$ cat src/rtl/deco_7seg_with_mux_reg_pkg.sv
// Shared types and the hex glyph table for the 7-segment decoder.
// Patterns are stored active-low in {dp,g,f,e,d,c,b,a} order. The dp bit is
// always 1, so the decimal point stays dark.
package deco_7seg_pkg;

   typedef logic [7:0] seg_t;

   // All segments dark when the display is driven active-low.
   localparam seg_t SEG_BLANK = 8'hFF;

   // Glyphs 0-9, A, b, C, d, E, F.
   // The letters b and d are lowercase shapes.
   localparam seg_t HEX_LUT [16] = '{
      8'hC0, 8'hF9, 8'hA4, 8'hB0,
      8'h99, 8'h92, 8'h82, 8'hF8,
      8'h80, 8'h90, 8'h88, 8'h83,
      8'hC6, 8'hA1, 8'h86, 8'h8E
   };

   // Returns the blank pattern in the output polarity selected by the
   // active_low argument.
   function automatic seg_t blank_pattern(input bit active_low);
      return active_low ? SEG_BLANK : ~SEG_BLANK;
   endfunction

endpackage

$ cat src/rtl/deco_7seg_with_mux_reg_if.sv
// Nibble-to-glyph link between the select mux and the decoder.
// There is no valid/ready handshake on this link. The nibble is a level
// signal, and seg follows it combinationally every cycle.
interface deco_7seg_with_mux_reg_if;
   import deco_7seg_pkg::*;

   logic [3:0] nibble;
   seg_t       seg;

   modport master (output nibble, input seg);
   modport slave  (input nibble, output seg);
endinterface

$ cat src/rtl/deco_7seg_with_mux_reg_hex_to_7seg.sv
// Combinational hex-digit decoder.
// Output polarity is set here, so the register downstream loads a
// ready-to-drive pattern.
module hex_to_7seg
   import deco_7seg_pkg::*;
#(
   parameter bit SEG_ACTIVE_LOW = 1'b1
) (
   deco_7seg_with_mux_reg_if.slave dec
);

   seg_t seg_raw;

   // Look up the active-low glyph, then flip every bit for common-cathode use.
   always_comb begin
      seg_raw = HEX_LUT[dec.nibble];
      dec.seg = SEG_ACTIVE_LOW ? seg_raw : ~seg_raw;
   end

endmodule

$ cat src/rtl/deco_7seg_with_mux_reg.sv
// Switch-nibble selector and registered 7-segment driver.
// The btn code selects one of four switch nibbles. The selected nibble is
// decoded into a hex glyph, and the glyph is registered one clock later.
module deco_7seg_with_mux_reg
   import deco_7seg_pkg::*;
#(
   parameter bit SEG_ACTIVE_LOW = 1'b1
) (
   input  logic       clk,
   input  logic       rst,
   input  logic [3:0] sw_1_4,
   input  logic [3:0] sw_5_8,
   input  logic [3:0] sw_9_12,
   input  logic [3:0] sw_13_16,
   input  logic [1:0] btn,
   output logic [7:0] segments
);

   localparam seg_t RST_VAL = blank_pattern(SEG_ACTIVE_LOW);

   deco_7seg_with_mux_reg_if dec_if ();

   logic [3:0] nibble_sel;
   seg_t       segments_d;
   seg_t       segments_q;

   // 4:1 nibble select. Every btn code is legal.
   always_comb begin
      nibble_sel = sw_1_4;
      case (btn)
         2'b00: nibble_sel = sw_1_4;
         2'b01: nibble_sel = sw_5_8;
         2'b10: nibble_sel = sw_9_12;
         2'b11: nibble_sel = sw_13_16;
      endcase
   end

   assign dec_if.nibble = nibble_sel;

   hex_to_7seg #(
      .SEG_ACTIVE_LOW (SEG_ACTIVE_LOW)
   ) u_hex_to_7seg (
      .dec (dec_if.slave)
   );

   // Next display pattern, taken straight from the decoder.
   always_comb begin
      segments_d = dec_if.seg;
   end

   // Output register. Synchronous reset blanks the digit and takes priority.
   always_ff @(posedge clk) begin
      if (rst) begin
         segments_q <= RST_VAL;
      end else begin
         segments_q <= segments_d;
      end
   end

   assign segments = segments_q;

endmodule

$ cat config.mk
export PLATFORM = ihp-sg13g2
export DESIGN_NAME = deco_7seg_with_mux_reg
export DESIGN_NICKNAME = d
export VERILOG_FILES = /design/src/rtl/deco_7seg_with_mux_reg_pkg.sv /design/src/rtl/deco_7seg_with_mux_reg_if.sv /design/src/rtl/deco_7seg_with_mux_reg_hex_to_7seg.sv /design/src/rtl/deco_7seg_with_mux_reg.sv
export SDC_FILE = /design/constraint.sdc
export NUM_CORES = 1
export LEC_CHECK = 0
export BUFFER_PORTS_ARGS = -buffer_cell sg13g2_buf_2
export CAP_MARGIN = 20
export CORE_AREA = 18 18 81 84
export CTS_CLUSTER_DIAMETER = 60
export DETAILED_ROUTE_END_ITERATION = 8
export DIE_AREA = 0 0 99 102
export PLACE_DENSITY = 0.53
export SLEW_MARGIN = 20
export SYNTH_ARGS = -nofsm -noshare
export SYNTH_HDL_FRONTEND = slang
export SYNTH_HIERARCHICAL = 1
export SYNTH_SLANG_ARGS = --single-unit
$ cat constraint.sdc
create_clock -name clk -period 1.8 [get_ports clk]
set_input_delay 0 -clock clk [delete_from_list [all_inputs] [get_ports clk]]
set_output_delay 0 -clock clk [all_outputs]
set_load 0.02 [all_outputs]
==> results of run 1 <==
[power groups by stage]
| stage | sequential (W) | combinational, W | clock, W |
|---|---|---|---|
| finish | 0.000256 | 0.000123 | 0.0000678 |
| floorplan | 0.000270 | 0.0000898 | 0 |
| global placement | 0.000258 | 0.000123 | 0 |
| CTS | 0.000256 | 0.000124 | 0.0000704 |
| global route | 0.000257 | 0.000137 | 0.0000776 |
| detailed placement | 0.000259 | 0.000124 | 0 |
[logic make-up after synthesis]
family / share of synthesized area [%]
compound gates: 13.4
xor+xnor: 1.35
buf+inv: 12.7
flops: 36.6
mux: 14.2
other cells: 1.35
simple gates: 20.5
[placed cells by master (no fill, tap or decap)]
cell type   n
xnor2_1     1
nor3_1      1
nand2b_1    2
nand3_1     2
and2_1      1
tiehi       9
a22oi_1     4
a21oi_1     3
nand2_1     1
nor2b_2     4
inv_1       2
mux4_1      4
buf_2      30
or2_1       8
o21ai_1     8
nor2_1      1
buf_1       4
dfrbpq_1    8
nor2b_1     3
[cell type report]
cell class | count | area, µm²
timing repair buffer | 31 | 274
clock buffer | 3 | 27.2
tie | 9 | 65.3
fill | 282 | 2710
sequential | 8 | 392
inverter | 2 | 10.9
multi-input combinational | 43 | 530
[metrics by stage]
| step | hold WS, ps | setup slack, ps | util [%] | instances | area (µm²) |
|---|---|---|---|---|---|
| after floorplan | 105 | 952 | - | 68 | 1120 |
| after global placement | 234 | 723 | 31.7 | 93 | 1270 |
| after detailed placement | 234 | 677 | 31.7 | 93 | 1270 |
| after CTS | 74.8 | 832 | 32.4 | 96 | 1300 |
| after global routing | 81.2 | 766 | 32.4 | 96 | 1300 |
| final | 73.7 | 839 | 32.4 | 96 | 1300 |
[per-layer routing]
metal / up-vias / wire length [µm] / track usage [%]
Metal3: 6 / 1060 / 4.94
Metal5: - / 0 / 0
Metal4: 0 / 21 / 0
Metal1: 282 / - / -
Metal2: 198 / 924 / 7.15
[path summary, 6_finish.rpt]
kind                          end  slack [ps]
worst max-delay path  segments[0]         840
worst min-delay path  segments[3]          70
==> flow_metrics.py, run 1 <==
metrics = {
    "cts": {
        "postCtsResizedCells": 0,
        "postCtsSetupRepairBufs": 0,
        "cts.htree.levels": 1,
        "cts_made_buffers": 3,
        "path_clk_slew_ps": 50,
        "root_buffer": "buf_2",
        "cts_tree": "built",
        "cts_sinks": 8,
        "clk_path_buf_depth": 2,
        "cts_hold_buffers": 0,
    },
    "floorplan": {
        "core-area_um2": 4010,
        "start_util_pct": 26.7,
        "rows": 17,
        "taps": 0,
        "num_io_pins": 28,
        "dieHeight_um": 102,
        "die_x_um": 99,
        "die-area_um2": 10100,
    },
    "job": {
        "cap_violations": 0,
    },
    "timing": {
        "maxSlewViolCount": 0,
        "fmax_mhz": 1040,
        "setup_viol": 0,
        "worstMarginPinSlew_ps": 161,
        "fin_setup_tns_ps": 0,
        "slew_headroom_pct": 93.6,
        "min_period_ps": 961,
        "rsz0062_at_grt": "no",
        "period_share_pct": 53.4,
        "hold_viol": 0,
        "drv_fanout": 0,
    },
    "worst_setup_path": {
        "critPathKind": "in2reg",
        "cp_max_fo": 8,
        "startpoint": "btn[0]",
        "cp.depth": 7,
        "crit_path_start_kind": "input pin",
        "cp.required_ps": 1840,
        "crit_family": "simple AND/OR/NAND/NOR gates",
        "cpMaxStageDelayCell": "mux4_1",
        "worstPathArrival_ps": 1000,
        "end_kind": "flop",
        "critical_path.cell_chain": "buf_2 > mux4_1 > buf_1 > nor2b_2 > a22oi_1 > o21ai_1 > or2_1",
        "crit_buf_inv": 2,
        "max_stage_delay_ps": 250,
    },
    "power": {
        "finalPower_w": 0.000446,
        "power_density_nw_per_um2": 344,
        "p_seq_share_pct": 57.3,
        "p_int_w": 0.000347,
        "power.share.clock_pct": 15.2,
        "power_frac_comb_pct": 27.5,
        "p_switching_w": 0.0000992,
        "swShare_pct": 22.2,
        "p_leak_nw": 172,
        "vdd_ir_drop_max_mv": 0.482,
    },
    "logic_synthesis": {
        "ys_types": 19,
        "synth_seq_cells": 8,
        "yosysTopAreaCell": "dfrbpq_1",
        "synth_common_cells": "dfrbpq_1, o21ai_1, or2_1",
        "synthFlopType": "dfrbpq_1",
        "synth_cells": 61,
        "netlist_top_cells_area": "dfrbpq_1, mux4_1, buf_8",
        "syn_area_per_cell_um2": 17.6,
        "yosys_warnings": 4,
        "netlist_area_um2": 1070,
        "synth_top_area_share_pct": 36.6,
        "ys_seq_area_share_pct": 36.6,
    },
    "outcome": {
        "outcome": "finished, final reports clean",
    },
    "routing": {
        "wl_per_cell_um": 20.9,
        "vias": 486,
        "ant_nets": 0,
        "drtPass1Iterations": 4,
        "drt-initial-drc-count": 63,
        "vias_per_cell": 5.06,
        "drc_errors": 0,
        "wl_mm": 2.01,
    },
    "final_layout": {
        "synthToLayoutAreaGrowth_pct": 21.2,
        "antennaDiodeCount": 0,
        "drive_gt1_share_pct": 35.4,
        "largest_register_ffs": 8,
        "final_nets": 118,
    },
    "min_path": {
        "hold_start": "rst",
        "hold_path_depth": 2,
        "min_path_type": "in2reg",
    },
    "placed_design": {
        "portBuffers": 27,
        "dp_hpwl_mm": 1.75,
        "place_congestion": 0.560,
    },
    "global_route": {
        "grt_pass1_vias": 540,
        "grt_antenna_before_repair": 0,
        "grt_max_degree": 9,
        "grt_overflow": 0,
        "gr-usage-all-layers_pct": 2.97,
        "grt_pass1_wl_mm": 3.25,
    },
}
Note: power is estimated with default switching activity, not from simulation.
==> run 2: changes to the inputs <==
==> constraint.sdc (replaced) <==
create_clock -name clk -period 1 [get_ports clk]
set_input_delay 0 -clock clk [delete_from_list [all_inputs] [get_ports clk]]
set_output_delay 0 -clock clk [all_outputs]
set_load 0.02 [all_outputs]
==> run 2 against run 1 <==
Utilization rose by 0.95 points. Sequential power rose by 80%. Die area did not move. Power rose by 82%.
==> flow_metrics.py, run 2 (same netlist as run 1, synthesis figures left out) <==
metrics = {
    "outcome": {
        "outcome": "finished, final reports clean",
    },
    "cts": {
        "path_clk_slew_ps": 40,
        "postCtsSetupRepairBufs": 0,
        "cts_sinks": 8,
        "cts_hold_buffers": 0,
        "postCtsResizedCells": 0,
        "cts_tree": "built",
        "root_buffer": "buf_2",
        "cts_made_buffers": 3,
        "cts.htree.levels": 1,
        "clk_path_buf_depth": 2,
    },
    "floorplan": {
        "core-area_um2": 4010,
        "start_util_pct": 26.7,
        "die_x_um": 99,
        "num_io_pins": 28,
        "dieHeight_um": 102,
        "die-area_um2": 10100,
        "taps": 0,
        "rows": 17,
    },
    "global_route": {
        "grt_pass1_wl_mm": 3.17,
        "grt_antenna_before_repair": 0,
        "grt_pass1_vias": 500,
        "grt_max_degree": 9,
        "grt_overflow": 0,
        "gr-usage-all-layers_pct": 2.90,
    },
    "final_layout": {
        "n_fill_cell": 282,
        "final_cell_mix": "buf_2, tiehi, or2_1, dfrbpq_1, o21ai_1",
        "final_nets": 121,
        "fin_util_pct": 33.3,
        "largest_register_ffs": 8,
        "synthToLayoutAreaGrowth_pct": 24.7,
        "antennaDiodeCount": 0,
        "fin_area_um2": 1340,
        "drive_gt1_share_pct": 37.4,
        "final_common_cell": "buf_2",
    },
    "job": {
        "cap_violations": 0,
    },
    "worst_setup_path": {
        "crit_family": "multiplexers",
        "cpMaxStageDelayCell": "mux4_1",
        "cp_common_cell": "buf_2",
        "crit_buf_inv": 2,
        "cp.required_ps": 1030,
        "end_kind": "flop",
        "worstPathArrival_ps": 890,
        "max_stage_delay_ps": 350,
        "critical_path.cell_chain": "buf_2 > mux4_1 > buf_2 > nor2b_2 > a22oi_1 > o21ai_1 > or2_1",
        "crit_path_start_kind": "input pin",
        "cp_max_fo": 7,
        "critPathKind": "in2reg",
        "cp.depth": 7,
    },
    "routing": {
        "drt-initial-drc-count": 17,
        "drtPass1Iterations": 2,
        "vias": 481,
        "wl_mm": 2.03,
        "vias_per_cell": 4.86,
        "wl_per_cell_um": 20.5,
        "ant_nets": 0,
        "drc_errors": 0,
    },
    "placed_design": {
        "dpl_cell_area_um2": 1310,
        "portBuffers": 27,
        "place_congestion": 0.570,
        "dp_hpwl_mm": 1.75,
    },
    "power": {
        "power_density_nw_per_um2": 607,
        "p_leak_nw": 172,
        "vdd_ir_drop_max_mv": 1.26,
    },
    "timing": {
        "hold_viol": 0,
        "period_share_pct": 85.0,
        "min_period_ps": 850,
        "slew_headroom_pct": 93.4,
        "fmax_mhz": 1180,
        "worstMarginPinSlew_ps": 165,
        "rsz0062_at_grt": "no",
        "setup_viol": 0,
        "drv_fanout": 0,
        "fin_setup_tns_ps": 0,
        "maxSlewViolCount": 0,
    },
    "min_path": {
        "min_path_type": "in2reg",
        "hold_path_depth": 2,
    },
}
## run 2: area by class of cell
| cell class | count | area, µm² | share of cell area (%) |
|---|---|---|---|
| clock buffer | 3 | 27.2 | 2.04 |
| inverter | 2 | 10.9 | 0.814 |
| multi-input combinational | 43 | 530 | 39.6 |
| sequential | 8 | 392 | 29.3 |
| tie | 9 | 65.3 | 4.88 |
| timing repair buffer | 34 | 312 | 23.3 |
## run 2: path summary, 6_finish.rpt
check	slack, ps	endpoint	start
max	150	segments[6]	btn[0]
min	70	segments[2]	rst
## run 2: through the flow
stage	hold slack (ps)	instances	worst slack [ps]	power (W)
after detailed placement	228	96	-0.678	0.000698
after floorplan	105	68	152	0.000648
after global placement	234	96	19.7	0.000697
final	72.7	99	150	0.000811
after global routing	80.3	99	96.1	0.000852
after CTS	75.7	99	155	0.000817
## run 2: power by group
| group | internal, W | switching [W] |
|---|---|---|
| Clock | 0.0000590 | 0.0000587 |
| Sequential | 0.000456 | 0.00000423 |
| Combinational | 0.000119 | 0.000113 |
| Total | 0.000634 | 0.000176 |
## run 2: layer usage
metal	wire [µm]	vias up	global-route usage, %	share of wire, %
Metal5	0	-	0	0
Metal4	2	0	0	0.098
Metal3	1080	2	5.05	53
Metal2	948	191	6.68	47
Metal1	-	288	-	-
==> run 3: changes to the inputs <==
--- a/config.mk
+++ b/config.mk
@@ -11,7 +11,7 @@
 export CTS_CLUSTER_DIAMETER = 60
 export DETAILED_ROUTE_END_ITERATION = 8
 export DIE_AREA = 0 0 99 102
-export PLACE_DENSITY = 0.53
+export PLACE_DENSITY = 0.56
 export SLEW_MARGIN = 20
 export SYNTH_ARGS = -nofsm -noshare
 export SYNTH_HDL_FRONTEND = slang
==> run 3 against run 2 <==
Utilization is 0.32 points lower. First-iteration DRC count grew to 2.5 times the previous value. Routed wire length down 2.1%. Sequential share of layout area is 0.28 points higher. Power is essentially flat. Critical endpoint unchanged. Highest routed layer unchanged. Cell count shrank 1.0%. Largest power group unchanged.
==> flow_metrics.py, run 3 (same netlist as run 1, synthesis figures left out) <==
metrics = {
    "power": {
        "swShare_pct": 22.1,
        "p_int_w": 0.000631,
        "p_seq_share_pct": 56.8,
        "vdd_ir_drop_max_mv": 1.26,
        "p_leak_nw": 174,
        "power_density_nw_per_um2": 612,
        "power_frac_comb_pct": 28.2,
        "power.share.clock_pct": 15.0,
        "p_switching_w": 0.000179,
    },
    "final_layout": {
        "n_fill_cell": 268,
        "synthToLayoutAreaGrowth_pct": 23.5,
        "final_common_cell": "buf_2",
        "final_cell_mix": "buf_2, tiehi, or2_1, dfrbpq_1, o21ai_1",
        "multi_input_area_um2": 530,
        "register_area_um2": 392,
        "largest_register_ffs": 8,
        "drive_gt1_share_pct": 37.8,
        "final_nets": 120,
        "antennaDiodeCount": 0,
    },
    "floorplan": {
        "rows": 17,
        "taps": 0,
        "start_util_pct": 26.7,
        "dieHeight_um": 102,
        "num_io_pins": 28,
        "die-area_um2": 10100,
        "die_x_um": 99,
        "core-area_um2": 4010,
    },
    "global_route": {
        "grt_antenna_before_repair": 0,
        "grt_pass1_vias": 515,
        "gr-usage-all-layers_pct": 2.95,
        "grt_pass1_wl_mm": 3.17,
        "grt_max_degree": 9,
        "grt_overflow": 0,
    },
    "worst_setup_path": {
        "cp.depth": 7,
        "worstPathArrival_ps": 890,
        "end_kind": "flop",
        "cp.required_ps": 1040,
        "endpoint": "segments[6]",
        "critPathKind": "in2reg",
        "crit_path_start_kind": "input pin",
        "cpMaxStageDelayCell": "mux4_1",
        "critical_path.cell_chain": "buf_2 > mux4_1 > buf_1 > nor2b_2 > a22oi_1 > o21ai_1 > or2_1",
        "crit_family": "multiplexers",
        "startpoint": "btn[0]",
        "cp_max_fo": 7,
        "crit_buf_inv": 2,
        "max_stage_delay_ps": 330,
    },
    "timing": {
        "min_period_ps": 853,
        "setup_viol": 0,
        "drv_fanout": 0,
        "hold_viol": 0,
        "fmax_mhz": 1170,
        "slew_headroom_pct": 94.4,
        "rsz0062_at_grt": "no",
        "worst_slack_ps": 147,
        "maxSlewViolCount": 0,
        "fin_setup_tns_ps": 0,
        "period_share_pct": 85.3,
        "worstMarginPinSlew_ps": 141,
    },
    "cts": {
        "cts_tree": "built",
        "postCtsSetupRepairBufs": 0,
        "cts_hold_buffers": 0,
        "cts_made_buffers": 3,
        "cts.htree.levels": 1,
        "clk_path_buf_depth": 2,
        "path_clk_slew_ps": 40,
        "cts_sinks": 8,
        "root_buffer": "buf_2",
        "postCtsResizedCells": 0,
    },
    "routing": {
        "drtPass1Iterations": 4,
        "vias": 504,
        "vias_per_cell": 5.14,
        "wl_per_cell_um": 20.3,
        "drc_errors": 0,
        "ant_nets": 0,
        "wl_mm": 1.99,
        "drt-initial-drc-count": 43,
    },
    "min_path": {
        "hold_path_depth": 2,
        "min_path_type": "in2reg",
    },
    "placed_design": {
        "place_congestion": 0.589,
        "dpl_worst_slack_ps": -14.1,
        "portBuffers": 27,
        "dp_hpwl_mm": 1.74,
    },
    "outcome": {
        "outcome": "finished, final reports clean",
    },
    "job": {
        "cap_violations": 0,
    },
}
==> run 3: cell count changes in the layout (fill, tap and decap cells not counted) <==
cell and delta:
buf_4 -1, buf_2 +1, buf_1 -1
==> run 3: metal layers <==
| layer | wire length [µm] | vias to the layer above | GRT usage, % |
|---|---|---|---|
| Metal1 | - | 286 | - |
| Metal2 | 989 | 213 | 7.19 |
| Metal3 | 982 | 5 | 4.83 |
| Metal4 | 16 | 0 | 0 |
| Metal5 | 0 | - | 0 |
==> run 3: final cells by class <==
cell class / count / share of cell area [%]
Multi-Input combinational cell: 43 / 40.0
Sequential cell: 8 / 29.6
Timing Repair Buffer: 33 / 22.6
Tie cell: 9 / 4.93
Clock buffer: 3 / 2.05
Inverter: 2 / 0.822
==> run 3: through the flow <==
step           util, %  cells  hold WS [ps]  power (W)  instance area (µm²)
6_report          33.0     98          69.4   0.000811                 1320
2_1_floorplan        -     68           105   0.000648                 1120
3_3_place_gp      32.4     95           233   0.000692                 1300
4_1_cts           33.0     98          70.5   0.000817                 1320
3_5_place_dp      32.4     95           229   0.000695                 1300
5_1_grt           33.0     98          80.8   0.000855                 1320
==> run 3: worst min-delay path by stage <==
stage	endpoint	slack, ps	startpoint
after floorplan	segments[2]	110	rst
after global placement	segments[2]	230	rst
final	segments[2]	70	rst
after detailed placement	segments[2]	230	rst
after CTS	segments[2]	70	rst
after global routing	segments[2]	80	rst
==> run 3: power by group through the flow <==
stage	Clock, W	Combinational, W	Sequential [W]
2_1_floorplan	0	0.000162	0.000486
3_3_place_gp	0	0.000227	0.000465
3_5_place_dp	0	0.000230	0.000465
4_1_cts	0.000126	0.000230	0.000460
5_1_grt	0.000142	0.000253	0.000461
6_report	0.000122	0.000229	0.000460
